## src/rtl/modulo_avaliador_ataque_pkg.sv

```systemverilog
// Shared definitions for the attack-phase evaluator: board geometry,
// RGB result codes, FSM states and the (row,col) -> bit index helper.
package modulo_avaliador_ataque_pkg;

    localparam int N_ROWS  = 7;
    localparam int N_COLS  = 5;
    localparam int N_CELLS = 35;

    typedef enum logic [1:0] {
        RGB_OFF  = 2'b00,
        RGB_MISS = 2'b01,
        RGB_HIT  = 2'b10,
        RGB_REJ  = 2'b11
    } rgb_e;

    typedef enum logic [2:0] {
        S_IDLE,
        S_ARMED,
        S_EVAL,
        S_SHOW,
        S_OVER
    } state_e;

    // Cell (r,c) lives at bit 34-5r-c; only valid for in-range coords.
    function automatic logic [5:0] cell_idx(input logic [2:0] row,
                                            input logic [2:0] col);
        return 6'd34 - 6'd5 * {3'd0, row} - {3'd0, col};
    endfunction

    function automatic logic coord_ok(input logic [5:0] c);
        return (c[5:3] <= 3'd4) && (c[2:0] <= 3'd6);
    endfunction

endpackage

```

## src/rtl/modulo_contador_navios.sv

```systemverilog
// Counts ship cells (zeros) in an active-low 35-cell matrix.
// Ports: m_i matrix in, count_o number of zero bits.
module modulo_contador_navios
    import modulo_avaliador_ataque_pkg::*;
(
    input  logic [N_CELLS-1:0] m_i,
    output logic [5:0]         count_o
);

    always_comb begin
        count_o = '0;
        for (int i = 0; i < N_CELLS; i++) begin
            count_o = count_o + {5'd0, ~m_i[i]};
        end
    end

endmodule

```

## src/rtl/modulo_avaliador_ataque.sv

```systemverilog
// Attack-phase evaluator: classifies shots as hit/miss/rejected and keeps
// the attack record, shot/hit counters and game-over flag.
// Ports: clk/clr (sync active-high), start, m_po, coord, fire in;
//        rgb, m_at, shots, hits, ships_left, game_over, busy out.
module modulo_avaliador_ataque #(
    parameter int SHOW_CYCLES = 50_000_000
) (
    input  logic        clk,
    input  logic        clr,
    input  logic        start,
    input  logic [34:0] m_po,
    input  logic [5:0]  coord,
    input  logic        fire,
    output logic [1:0]  rgb,
    output logic [34:0] m_at,
    output logic [5:0]  shots,
    output logic [5:0]  hits,
    output logic [5:0]  ships_left,
    output logic        game_over,
    output logic        busy
);
    import modulo_avaliador_ataque_pkg::*;

    localparam int CW = $clog2(SHOW_CYCLES + 1);
    localparam logic [CW-1:0] LAST = CW'(SHOW_CYCLES - 1);

    state_e        state_q, state_d;
    rgb_e          rgb_q, rgb_d;
    logic [34:0]   po_q, po_d;
    logic [34:0]   m_at_q, m_at_d;
    logic [5:0]    shots_q, shots_d;
    logic [5:0]    hits_q, hits_d;
    logic [5:0]    left_q, left_d;
    logic [5:0]    coord_q, coord_d;
    logic [CW-1:0] cnt_q, cnt_d;
    logic          fire_q;
    logic          fire_edge;
    logic [5:0]    n_ships;
    logic [5:0]    idx;

    modulo_contador_navios u_cont (
        .m_i     (m_po),
        .count_o (n_ships)
    );

    assign fire_edge = fire & ~fire_q;

    always_comb begin
        state_d = state_q;
        rgb_d   = rgb_q;
        po_d    = po_q;
        m_at_d  = m_at_q;
        shots_d = shots_q;
        hits_d  = hits_q;
        left_d  = left_q;
        coord_d = coord_q;
        cnt_d   = cnt_q;
        idx     = '0;
        if (start) begin
            // start overrides any shot in flight
            po_d    = m_po;
            m_at_d  = '1;
            shots_d = '0;
            hits_d  = '0;
            left_d  = n_ships;
            rgb_d   = RGB_OFF;
            cnt_d   = '0;
            state_d = (n_ships == 6'd0) ? S_OVER : S_ARMED;
        end else begin
            unique case (state_q)
                S_IDLE: ;
                S_ARMED: begin
                    if (fire_edge) begin
                        coord_d = coord;
                        state_d = S_EVAL;
                    end
                end
                S_EVAL: begin
                    state_d = S_SHOW;
                    cnt_d   = '0;
                    if (!coord_ok(coord_q)) begin
                        rgb_d = RGB_REJ;
                    end else begin
                        idx = cell_idx(coord_q[2:0], coord_q[5:3]);
                        if (!m_at_q[idx]) begin
                            rgb_d = RGB_REJ;
                        end else begin
                            m_at_d[idx] = 1'b0;
                            if (shots_q != 6'd63)
                                shots_d = shots_q + 6'd1;
                            if (!po_q[idx]) begin
                                rgb_d  = RGB_HIT;
                                hits_d = hits_q + 6'd1;
                                left_d = left_q - 6'd1;
                            end else begin
                                rgb_d = RGB_MISS;
                            end
                        end
                    end
                end
                S_SHOW: begin
                    if (cnt_q == LAST) begin
                        rgb_d   = RGB_OFF;
                        state_d = (left_q == 6'd0) ? S_OVER : S_ARMED;
                    end else begin
                        cnt_d = cnt_q + 1'b1;
                    end
                end
                S_OVER: rgb_d = RGB_OFF;
                default: state_d = S_IDLE;
            endcase
        end
    end

    always_ff @(posedge clk) begin
        if (clr) begin
            state_q <= S_IDLE;
            rgb_q   <= RGB_OFF;
            po_q    <= '1;
            m_at_q  <= '1;
            shots_q <= '0;
            hits_q  <= '0;
            left_q  <= '0;
            coord_q <= '0;
            cnt_q   <= '0;
            fire_q  <= 1'b0;
        end else begin
            state_q <= state_d;
            rgb_q   <= rgb_d;
            po_q    <= po_d;
            m_at_q  <= m_at_d;
            shots_q <= shots_d;
            hits_q  <= hits_d;
            left_q  <= left_d;
            coord_q <= coord_d;
            cnt_q   <= cnt_d;
            fire_q  <= fire;
        end
    end

    assign rgb        = rgb_q;
    assign m_at       = m_at_q;
    assign shots      = shots_q;
    assign hits       = hits_q;
    assign ships_left = left_q;
    assign game_over  = (state_q == S_OVER);
    assign busy       = (state_q == S_EVAL) || (state_q == S_SHOW);

endmodule

```

## config.mk

```make
export PLATFORM = ihp-sg13g2
export DESIGN_NAME = modulo_avaliador_ataque
export DESIGN_NICKNAME = d
export VERILOG_FILES = /design/src/rtl/modulo_avaliador_ataque_pkg.sv /design/src/rtl/modulo_contador_navios.sv /design/src/rtl/modulo_avaliador_ataque.sv
export SDC_FILE = /design/constraint.sdc
export NUM_CORES = 1
export LEC_CHECK = 0
export BUFFER_PORTS_ARGS = -buffer_cell sg13g2_buf_2
export CAP_MARGIN = 20
export CORE_UTILIZATION = 25
export CTS_CLUSTER_DIAMETER = 50
export CTS_CLUSTER_SIZE = 8
export DETAILED_ROUTE_END_ITERATION = 8
export GPL_TIMING_DRIVEN = 1
export PLACE_DENSITY_LB_ADDON = 0.1
export SLEW_MARGIN = 40
export SYNTH_ARGS = -nofsm -noshare
export SYNTH_HDL_FRONTEND = slang
export SYNTH_SLANG_ARGS = --single-unit
export TNS_END_PERCENT = 30
```

## constraint.sdc

```tcl
create_clock -name clk -period 6.8 [get_ports clk]
set_input_delay 0 -clock clk [delete_from_list [all_inputs] [get_ports clk]]
set_output_delay 0 -clock clk [all_outputs]
set_load 0.01 [all_outputs]
```

* After elaboration in Yosys (flattened, before gate mapping)
Cells that the tools add are included.
** Operators by class
- Multiply operators :: 1
- $add $sub $neg :: 40
- Div/mod/pow operators :: 0
- $lt $le $gt $ge :: 4
- Multiplexer cells :: 24
- Eq/ne operators :: 12
- Bitwise operators :: 41
- Shift-type cells :: 0
- Reductions and logical operators :: 21
** Operators with widths (count)
- $add A6 B1 Y6 :: 33
- $pmux W26 S2 :: 1
- $not A1 Y1 :: 38
- $and A35 B35 Y35 :: 1
- $not A35 Y35 :: 1
- $mux W6 :: 5
- $add A26 B1 Y26 const B :: 1
- $eq A26 B26 Y1 const B :: 1
- $mux W26 :: 1
- $mux W3 :: 5
- $add A6 B1 Y6 const B :: 2
- $bmux W1 S6 :: 2
- $logic_not A6 Y1 :: 2
- $pmux W3 S4 :: 1
- $reduce_and A4 Y1 :: 3
- $reduce_and A3 Y1 :: 3
- $mux W2 :: 4
- $reduce_bool A2 Y1 :: 4
- $lt A6 B7 Y1 const B :: 1
- $demux W1 S6 :: 1
- $eq A3 B2 Y1 const B :: 2
- $ge A6 B1 Y1 const B :: 1
- $le A3 B3 Y1 const B :: 2
- $mul A3 B3 Y6 const A :: 1
- other kinds (19) :: 27
** Storage, ports and cells
- Logic and storage cells :: 153
- Bits in read-only memories :: 0
- Register bits :: 126
- Memory bits (writable) :: 0
- Memories :: 0
- Input bits :: 45
- Bits in latches :: 0

* Depth between registers and ports, before layout
Gate-level depths: netlist (run 1).
- Depth after elaboration :: 38
- Mapped depth :: 19
- Depth with buffers taken out :: 13

* Modules after synthesis
A second synthesis (run 1) with hierarchy kept.
** Unflattened totals
- Cells, all modules :: 947
- Area, all modules :: 14697.4 µm²
** By module, submodules not included
- modulo_avaliador_ataque :: seq. area each 6172.6 µm², area each 12375.2 µm², times used 1, cells each 730
- modulo_contador_navios :: seq. area each 0.0 µm², area each 2322.2 µm², times used 1, cells each 217

* Worst setup path before layout (run 1)
No wires, ideal clock.
- Path type :: register -> register
- Start :: register coord_q[2]
- End :: register hits_q[5] (netlist: hits[5])
- Setup slack :: 4.484 ns
- Buffers on the path :: 5
- Setup time :: 0.122 ns
- Arrival time :: 2.194 ns
- Cell stages (with the launch flop) :: 19
- Cell sequence :: dfrbpq_1 > buf_2 > xor2_1 > buf_1 > mux2_1 > nor2_1 > a22oi_1 > nand4_1 > a22oi_1 > nand3_1 > and3_1 > buf_2 > nor2b_1 > buf_2 > and2_1 > buf_1 > nand4_1 > xor2_1 > nor2_1
** Between the ends
- Word-level cells in the longest chain between the ends :: 7
- Elaborated cells on any way between the ends :: 11
** Ends and longest elaborated chain
- from (decl) :: RTL line modulo_avaliador_ataque.sv:34 : logic [5:0] coord_q, coord_d;
- from (signal assigned) :: RTL line modulo_avaliador_ataque.sv:135 : coord_q <= coord_d;
- $mul A3 B3 Y6 :: RTL line modulo_avaliador_ataque_pkg.sv:27 : return 6'd34 - 6'd5 * {3'd0, row} - {3'd0, col};
- $sub A6 B6 Y6 :: RTL line modulo_avaliador_ataque_pkg.sv:27
- $sub A6 B3 Y6 :: RTL line modulo_avaliador_ataque_pkg.sv:27
- $bmux W1 S6 :: RTL line modulo_avaliador_ataque.sv:91 : if (!po_q[idx]) begin
- $mux W1 (implied by the code) :: RTL line modulo_avaliador_ataque.sv:91
- $not A1 Y1 (no line)
- $reduce_and A4 Y1 (no line) *
- to (signal assigned) :: RTL line modulo_avaliador_ataque.sv:133 : hits_q <= hits_d;
- to (decl) :: RTL line modulo_avaliador_ataque.sv:32 : logic [5:0] hits_q, hits_d;
Every way passes the cells marked *; elsewhere a longest branch is shown, timed or not. The select of a mux whose other input is x is not followed.
A chain may end at the register's enable or synchronous reset.

* Worst setup path after layout (run 1)
- Start :: register coord_q[4]
- End :: register hits_q[5] (netlist: hits[5])
** Between the ends
- Word-level cells in the longest chain between the ends :: 5
- Elaborated cells on any way between the ends :: 9
** Ends and longest elaborated chain (RTL line)
- $sub A6 B3 Y6 :: modulo_avaliador_ataque_pkg.sv:27
- $bmux W1 S6 :: modulo_avaliador_ataque.sv:91
- $mux W1 (implied by the code) :: modulo_avaliador_ataque.sv:91
- $not A1 Y1 (no line)
- $reduce_and A4 Y1 (no line) *
Marked as above.

==> results of run 1 <==
-- what timing repair did --
action / CTS / global route
setup buffers: 0 / 0
setup endpoints to repair: 0 / 0
hold buffers: 39 / 0
endpoints found under the hold margin: 47 / 0
-- per-layer routing --
layer / track usage (%) / up-vias / part of all wire, %
Metal5: 0 / - / 0
Metal4: 0 / 0 / 1.3
Metal3: 10.1 / 89 / 45
Metal2: 15.0 / 3388 / 53
Metal1: - / 4163 / -
-- worst min-delay path: stages --
cell and delay (ps):
buf_2 60, buf_1 140, nand2_1 70, nand3_1 70
-- registers in the layout, summed over array words and instances (netlist names), 3 cells and up --
| name | count |
|---|---|
| cnt_q | 26 |
| coord_q | 6 |
| hits | 6 |
| m_at | 35 |
| po_q | 35 |
| ships_left | 6 |
| shots | 6 |
| state_q | 3 |
-- cells by family after synthesis --
| kind of cell | Yosys count | synth area share, % |
|---|---|---|
| simple gates | 492 | 28.1 |
| flops | 126 | 40.8 |
| buf+inv | 104 | 5.88 |
| xor+xnor | 91 | 8.74 |
| mux | 18 | 2.16 |
| compound gates | 213 | 14.3 |
| other cells | 1 | 0.0480 |
-- power breakdown --
part           switching (mW)  internal (mW)
clock                   0.284          0.697
combinational           0.369          0.269
sequential             0.0152          0.997
total                   0.668           1.96
-- worst paths after layout --
kind              depth (start not counted)  slack [ps]       end
setup / recovery                         14        3890   hits[5]
hold / removal                            4          20  po_q[16]
setup reg to reg                         14        3890   hits[5]
hold reg to reg                           2         320  po_q[33]
-- per-stage QoR --
step	setup slack, ps	instance area [sq um]	power, mW
6_report	3890	18700	2.63
4_1_cts	3850	18700	2.66
3_3_place_gp	3940	16600	1.65
5_1_grt	3600	18700	2.78
2_1_floorplan	4480	16000	1.51
3_5_place_dp	3860	16600	1.65
-- cells in the mapped netlist (all sizes together), types with 9 or more instances --
master | instances | share of area (%)
a21o | 17 | 1.4
a21oi | 39 | 2.3
a221oi | 13 | 1.2
a22oi | 52 | 3.7
and2 | 41 | 2.5
buf | 81 | 5.0
dfrbpq | 126 | 41
inv | 23 | 0.85
mux2 | 18 | 2.2
nand2 | 165 | 7.9
nand2b | 11 | 0.66
nand3 | 72 | 4.3
nand4 | 23 | 1.7
nor2 | 81 | 3.9
nor2b | 26 | 1.6
nor3 | 20 | 1.2
nor4 | 9 | 0.72
o21ai | 92 | 5.5
or2 | 10 | 0.60
xnor2 | 59 | 5.7
xor2 | 32 | 3.1
-- cell type report --
cell class                      count  share of cell area (%)
Inverter                           23                   0.688
Clock buffer                       49                    8.03
Sequential cell                   126                    33.0
Clock inverter                      2                  0.0581
Timing Repair Buffer              195                    10.4
Multi-Input combinational cell    814                    43.0
Tie cell                          126                    4.88
==> flow_summary.json, run 1 <==
{
  "synthesis.area_sq_um": 15100,
  "setup_violations": 0,
  "fmax_mhz": 343,
  "fp.dieW_um": 281,
  "power.density_nw_per_um2": 141,
  "finish.net_count": 1380,
  "clk_path_buf_depth": 3,
  "fillCellCount": 4030,
  "finalHoldViolCount": 0,
  "drt-total-wl_mm": 36.8,
  "cts_buffers": 49,
  "setup_total_negative_slack_ps": 0,
  "cts_tree": "built",
  "tightest_slew_ps": 504,
  "avgSynthCellArea_sq_um": 14.5,
  "routed-via-count": 7640,
  "htree_num_levels": 5,
  "data_required_critical_path_ps": 7050,
  "die_area_sq_um": 78900,
  "clock_skew_ps": 10.2,
  "drv_slew": 0,
  "taps": 0,
  "starting_density_of_the_core_pct": 25.5,
  "count_of_input_and_output_buffers": 101,
  "wl_metal2_mm": 19.7,
  "startpoint": "coord_q[4]",
  "clkLatencyLatePin_ps": 380,
  "grt_start_max_net_pins": 17,
  "violations": "fanout limit",
  "gr-usage-all-layers_pct": 6.16,
  "whs_ps": 15.4,
  "cts_repair_resize_count": 0,
  "layout_min_cycle_time_ps": 2910,
  "netlist-cell-type-count": 36,
  "path_class": "reg -> reg",
  "cts_sinks": 126,
  "crit_chain": "buf_1, nor2b_1, a221oi_1, nor2_1, a22oi_1, nand4_1, a22oi_1, nand3_1, and3_1, nor2b_1, and2_1, nand4_1, xor2_1, nor2_1",
  "drt_pass1_iterations": 4,
  "crit_path_end_kind": "flip-flop",
  "hpwl_detailed_mm": 29.2,
  "rr_startpoint": "coord_q[4]",
  "syn2layout_area_growth_pct": 23.9,
  "drive_above_1_share_pct": 11.7,
  "ir_worst_vdd_mv": 2.92,
  "core_region_area_sq_um": 59300,
  "pin_count": 102,
  "detail-route-antenna-nets": 0,
  "ys_seq_elements": 126,
  "cp_num_buf_inv": 1,
  "n_antenna_cell": 0,
  "netlist_instances": 1045,
  "seq_area_frac_synth_pct": 40.8,
  "route.detailed.drc": 0,
  "routedWlPerCell_um": 27.5,
  "number_of_standard_cells_in_the_final_layout_excluding_fillers": 1335,
  "worst_path_dominant_cell_family": "simple AND/OR/NAND/NOR gates",
  "rsz0062_at_grt": "no",
  "globalplace.congestion": 0.495,
  "grt_overflow_total": 0,
  "timing.max_slew.rel_slack_pct": 79.9,
  "metal3_length_mm": 16.6,
  "timing.hold.worst.class": "in -> reg",
  "startpoint_type": "flip-flop",
  "multi_input_comb_area_sq_um": 8050,
  "number_of_global_route_vias_before_repair": 7991,
  "ys_flop_type": "dfrbpq_1",
  "clk_pin_slew_worst_paths_ps": 20,
  "synth_warnings": 1,
  "mostFrequentLayoutCell": "nand2_1",
  "initialDrtViolationCount": 311,
  "cts_root_buffer": "buf_8",
  "place_inst": 1245,
  "drv_fanout": 1,
  "critPathMaxStageDelay_ps": 390,
  "cellLeakagePower_nw": 2620,
  "final-seq-area_sq_um": 6170,
  "grt_pass1_wl_mm": 56.1,
  "hold_path.startpoint": "m_po[16]",
  "critPathSlowestCell": "nor2b_1",
  "status": "finished, violations left",
  "layout.cells.most_common_list": "nand2_1, dfrbpq_1, tiehi",
  "vias_per_cell": 5.72,
  "rows": 64,
  "crit_path_max_fanout": 8,
  "antenna_found_initial": 0,
  "core_occupancy_in_the_finished_layout_pct": 31.6,
  "fin_crit_sh_pct": 42.8,
  "die-height_um": 281,
  "timing.max_cap.violations": 0,
  "arrival_ps": 3160,
  "detailroute.wirelength.metal4_um": 476
}
Power figures use the tool's default switching activity.
==> run 2: changes to the inputs <==
==> constraint.sdc (replaced) <==
create_clock -name clk -period 2.7 [get_ports clk]
set_input_delay 0 -clock clk [delete_from_list [all_inputs] [get_ports clk]]
set_output_delay 0 -clock clk [all_outputs]
set_load 0.01 [all_outputs]
==> run 2 against run 1 <==
First-iteration DRC count grew 16%; sequential cell count is the same; sequential share of layout area shrank 0.63 points; wire length grew 1.5%; combinational power grew to 2.7 times the previous value; clock skew grew 6.4 ps; non-clock buffer count grew 40; largest power group unchanged; the flow still finishes with violations (fanout limit); power grew to 2.6 times the previous value; critical path depth grew 3; cell area grew 2.0%.
==> flow_summary.json, run 2 (synthesis gave the netlist of run 1 again) <==
{
  "tightest_slew_ps": 438,
  "grt_overflow_total": 0,
  "route.detailed.drc": 0,
  "hold_path.startpoint": "m_po[23]",
  "rsz0062_at_grt": "yes",
  "rows": 64,
  "whs_ps": 23.5,
  "fmax_mhz": 400,
  "crit_path_max_fanout": 6,
  "setup_violations": 0,
  "cts_sinks": 126,
  "core_occupancy_in_the_finished_layout_pct": 32.2,
  "drv_fanout": 1,
  "clkLatencyLatePin_ps": 370,
  "drive_above_1_share_pct": 12.3,
  "regToRegSetupSlack_ps": 340,
  "timing.max_cap.violations": 0,
  "starting_density_of_the_core_pct": 25.5,
  "crit_path_end_kind": "flip-flop",
  "cts_buffers": 49,
  "routed-via-count": 7945,
  "min_delay_worst_endpoint": "po_q[23]",
  "area_of_all_placed_cells_without_fillers_sq_um": 19100,
  "layout_min_cycle_time_ps": 2500,
  "taps": 0,
  "timing.hold.worst.class": "in -> reg",
  "cp_num_buf_inv": 4,
  "vias_per_cell": 5.78,
  "fillCellCount": 4054,
  "violations": "fanout limit",
  "drv_slew": 0,
  "critPathMaxStageDelay_ps": 360,
  "place_inst": 1277,
  "startpoint_type": "input port",
  "timing.max_slew.rel_slack_pct": 82.5,
  "hpwl_detailed_mm": 30.0,
  "core_region_area_sq_um": 59300,
  "clk_path_buf_depth": 3,
  "critPathSlowestCell": "dlygate4sd3_1",
  "rr_startpoint": "coord_q[5]",
  "routedWlPerCell_um": 27.1,
  "critical_path.reg2reg.endpoint": "hits[2]",
  "fin_crit_sh_pct": 92.5,
  "arrival_ps": 2750,
  "path_class": "in -> reg",
  "data_required_critical_path_ps": 2950,
  "htree_num_levels": 5,
  "status": "finished, violations left",
  "syn2layout_area_growth_pct": 26.3,
  "antenna_found_initial": 0,
  "die-height_um": 281,
  "cellLeakagePower_nw": 2590,
  "crit_chain": "dlygate4sd3_1, buf_2, or4_1, and2_1, and2_1, xnor2_1, xor2_1, buf_2, xnor2_1, xnor2_1, xnor2_1, buf_1, xnor2_1, xnor2_1, and4_1, nand3_1, and3_1",
  "fp.dieW_um": 281,
  "n_antenna_cell": 0,
  "count_of_input_and_output_buffers": 101,
  "drt-total-wl_mm": 37.3,
  "whs_path_depth": 4,
  "die_area_sq_um": 78900,
  "clock_skew_ps": 16.6,
  "worst_path_dominant_cell_family": "XOR/XNOR gates",
  "grt_pass1_wl_mm": 56.9,
  "mostFrequentLayoutCell": "nand2_1",
  "initialDrtViolationCount": 361,
  "power.density_nw_per_um2": 352,
  "finish.net_count": 1420,
  "ir_worst_vdd_mv": 3.37,
  "cts_root_buffer": "buf_8",
  "grt_start_max_net_pins": 17,
  "metal3_length_mm": 17.0,
  "cts_tree": "built",
  "gr-usage-all-layers_pct": 6.22,
  "detailroute.wirelength.metal4_um": 488,
  "layout.cells.most_common_list": "nand2_1, dfrbpq_1, tiehi",
  "place_area_sq_um": 16800,
  "finalHoldViolCount": 0,
  "path_common_cell": "xnor2_1",
  "drt_pass1_iterations": 4,
  "globalplace.congestion": 0.499,
  "number_of_standard_cells_in_the_final_layout_excluding_fillers": 1375,
  "clk_pin_slew_worst_paths_ps": 20,
  "number_of_global_route_vias_before_repair": 8114,
  "wl_metal2_mm": 19.8,
  "detail-route-antenna-nets": 0,
  "worst_r2r_path_depth": 17,
  "pin_count": 102
}
run 2: cell count changes in the layout (fill, tap and decap cells not counted), moves of 2 or more:
cell           previous run  this run
buf_8                    33        35
buf_1                    55        82
buf_2                   101       109
dlygate4sd3_1            39        41
run 2: worst min-delay path, stage by stage:
cell	delay, ps
buf_2	60
buf_1	130
nand2_1	80
nand3_1	70
run 2: layout make-up:
cell class | count | area, sq um | area share [%]
clock buffer | 49 | 1500 | 7.88
clock inverter | 2 | 10.9 | 0.0570
inverter | 23 | 129 | 0.675
multi-input combinational | 814 | 8050 | 42.2
sequential | 126 | 6170 | 32.3
tie | 126 | 914 | 4.79
timing repair buffer | 235 | 2320 | 12.1
run 2: how the worst max path moves through the flow:
stage	from	to	slack [ps]	depth (start not counted)
4_1_cts	m_po[22]	state_q[0]	90	15
3_5_place_dp	m_po[22]	state_q[0]	90	14
3_3_place_gp	m_po[10]	state_q[0]	140	17
5_1_grt	m_po[16]	state_q[0]	-20	18
2_1_floorplan	coord_q[2]	hits[5]	380	18
6_report	m_po[1]	state_q[0]	200	17
run 2: where the power goes:
group,switching (mW),internal [mW]
sequential,0.0421,2.51
combinational,0.952,0.756
clock,0.710,1.76
run 2: through the flow:
| stage | setup TNS, ps | total power [mW] | setup WS [ps] |
|---|---|---|---|
| final | 0 | 6.73 | 202 |
| after detailed placement | 0 | 4.18 | 88.9 |
| after floorplan | 0 | 3.79 | 384 |
| after global placement | 0 | 4.18 | 141 |
| after CTS | 0 | 6.71 | 93.0 |
| after global routing | -22.5 | 7.09 | -22.5 |
run 2: what timing repair did:
| action | in CTS | in global routing |
|---|---|---|
| hold buffers | 41 | 0 |
| resized for setup | 0 | 3 |
| setup endpoints to repair | 0 | 5 |
| endpoints found under the hold margin | 46 | 0 |
| setup buffers | 0 | 6 |
run 2: routing by layer:
| layer | GRT usage (%) | vias up | part of all wire (%) |
|---|---|---|---|
| Metal1 | - | 4236 | - |
| Metal2 | 14.9 | 3617 | 53 |
| Metal3 | 10.3 | 92 | 46 |
| Metal4 | 0.130 | 0 | 1.3 |
| Metal5 | 0 | - | 0 |
==> run 3: changes to the inputs <==
--- a/config.mk
+++ b/config.mk
@@ -5,7 +5,7 @@
 export SDC_FILE = /design/constraint.sdc
 export NUM_CORES = 1
 export LEC_CHECK = 0
-export BUFFER_PORTS_ARGS = -buffer_cell sg13g2_buf_2
+export BUFFER_PORTS_ARGS = -buffer_cell sg13g2_buf_4
 export CAP_MARGIN = 20
 export CORE_UTILIZATION = 25
 export CTS_CLUSTER_DIAMETER = 50
==> constraint.sdc (replaced) <==
create_clock -name clk -period 2.85 [get_ports clk]
set_input_delay 0 -clock clk [delete_from_list [all_inputs] [get_ports clk]]
set_output_delay 0 -clock clk [all_outputs]
set_load 0.01 [all_outputs]
==> run 3 against run 2 <==
The run still ends with fanout limit unresolved; clock power shrank 5%; power down 5.7%; first-iteration DRC count fell by 29%; cell count shrank 1.2%; wire length shrank 1.6%; critical path depth shrank 1; utilization rose by 0.64 points; non-clock buffer count fell by 17; sequential share of layout area is 0.63 points lower; die area unchanged; sequential power is 5% lower; critical path type unchanged.
==> flow_summary.json, run 3 (synthesis gave the netlist of run 1 again) <==
{
  "die_area_sq_um": 78900,
  "rsz0062_at_grt": "no",
  "arrival_ps": 2820,
  "antenna_found_initial": 0,
  "vias_per_cell": 5.71,
  "wl_metal2_mm": 19.6,
  "timing.hold.worst.class": "in -> reg",
  "number_of_global_route_vias_before_repair": 8125,
  "count_of_input_and_output_buffers": 101,
  "drive_above_1_share_pct": 11.9,
  "grt_overflow_total": 0,
  "drt_pass1_iterations": 6,
  "fmax_mhz": 390,
  "path_common_cell": "xnor2_1",
  "mostFrequentLayoutCell": "nand2_1",
  "area_of_all_placed_cells_without_fillers_sq_um": 19500,
  "htree_num_levels": 5,
  "finalPower_mw": 6.34,
  "startpoint": "m_po[0]",
  "cts_root_buffer": "buf_8",
  "hpwl_detailed_mm": 29.3,
  "cts_sinks": 126,
  "grt_start_max_net_pins": 17,
  "place_inst": 1264,
  "startpoint_type": "input port",
  "setup_violations": 0,
  "metal3_length_mm": 16.9,
  "grt_pass1_wl_mm": 56.2,
  "hold_path.startpoint": "m_po[17]",
  "clk_pin_slew_worst_paths_ps": 20,
  "syn2layout_area_growth_pct": 28.8,
  "power.density_nw_per_um2": 326,
  "drt-total-wl_mm": 36.7,
  "fp.dieW_um": 281,
  "initialDrtViolationCount": 255,
  "timing.max_slew.rel_slack_pct": 83.1,
  "cellLeakagePower_nw": 2600,
  "pin_count": 102,
  "rows": 64,
  "taps": 0,
  "timing.max_cap.violations": 0,
  "cts_repair_resize_count": 0,
  "globalplace.congestion": 0.495,
  "tightest_slew_ps": 425,
  "core_region_area_sq_um": 59300,
  "whs_path_depth": 4,
  "worst_r2r_path_depth": 16,
  "cts_buffers": 49,
  "clock_skew_ps": 19.3,
  "die-height_um": 281,
  "finish.net_count": 1403,
  "fin_ws_ps": 284,
  "regToRegSetupSlack_ps": 390,
  "gr-usage-all-layers_pct": 6.12,
  "crit_chain": "dlygate4sd3_1, buf_4, or4_1, and2_1, and2_1, xnor2_1, xor2_1, xnor2_1, xnor2_1, xnor2_1, buf_1, xnor2_1, xnor2_1, and4_1, nand3_1, and3_1",
  "cts_tree": "built",
  "crit_path_max_fanout": 6,
  "finalHoldViolCount": 0,
  "n_antenna_cell": 0,
  "place_worst_setup_slack_ps": 234,
  "starting_density_of_the_core_pct": 25.5,
  "clk_path_buf_depth": 3,
  "layout_min_cycle_time_ps": 2570,
  "number_of_standard_cells_in_the_final_layout_excluding_fillers": 1358,
  "crit_path_end_kind": "flip-flop",
  "setup_total_negative_slack_ps": 0,
  "critical_path.reg2reg.endpoint": "hits[5]",
  "routed-via-count": 7758,
  "place_area_sq_um": 17300,
  "route.detailed.drc": 0,
  "layout.cells.most_common_list": "nand2_1, dfrbpq_1, tiehi",
  "path_class": "in -> reg",
  "drv_fanout": 1,
  "fin_crit_sh_pct": 90.0,
  "detailroute.wirelength.metal4_um": 249,
  "min_delay_worst_endpoint": "po_q[17]",
  "clkLatencyLatePin_ps": 380,
  "status": "finished, violations left",
  "data_required_critical_path_ps": 3110,
  "drv_slew": 0,
  "ir_worst_vdd_mv": 8.52,
  "detail-route-antenna-nets": 0,
  "critPathMaxStageDelay_ps": 360,
  "critPathSlowestCell": "dlygate4sd3_1",
  "whs_ps": 30.7,
  "core_occupancy_in_the_finished_layout_pct": 32.8,
  "violations": "fanout limit",
  "rr_startpoint": "coord_q[2]",
  "routedWlPerCell_um": 27.0
}
-- run 3: power breakdown --
group          switching [mW]  internal [mW]  total [mW]
Sequential             0.0402           2.38        2.42
Clock                   0.679           1.66        2.35
Combinational           0.891          0.690        1.58
Total                    1.61           4.73        6.34
-- run 3: per-layer routing --
layer / GRT usage (%) / part of all wire, %
Metal2: 14.8 / 53
Metal3: 10.2 / 46
Metal4: 0 / 0.68
Metal5: 0 / 0
-- run 3: repair_timing --
item	CTS	global route
endpoints found under the setup margin	0	1
setup buffers	0	2
hold endpoints to repair	49	0
hold buffers	41	0
-- run 3: layout make-up --
cell class	count	area (sq um)
inverter	23	129
fill	3942	39900
clock inverter	2	10.9
tie	126	914
timing repair buffer	218	2700
sequential	126	6170
multi-input combinational	814	8050
clock buffer	49	1500
-- run 3: worst max path at each step --
stage                     to  cells after the start
2_1_floorplan        hits[5]                     18
3_3_place_gp   ships_left[4]                     14
3_5_place_dp   ships_left[5]                     14
4_1_cts        ships_left[5]                     15
5_1_grt           state_q[0]                     16
6_report          state_q[0]                     16
-- run 3: critical path, delay by kind of cell --
| kind | cells | cell delay [ps] |
|---|---|---|
| buf+inv | 3 | 630 |
| simple gates | 6 | 950 |
| xor+xnor | 7 | 1240 |
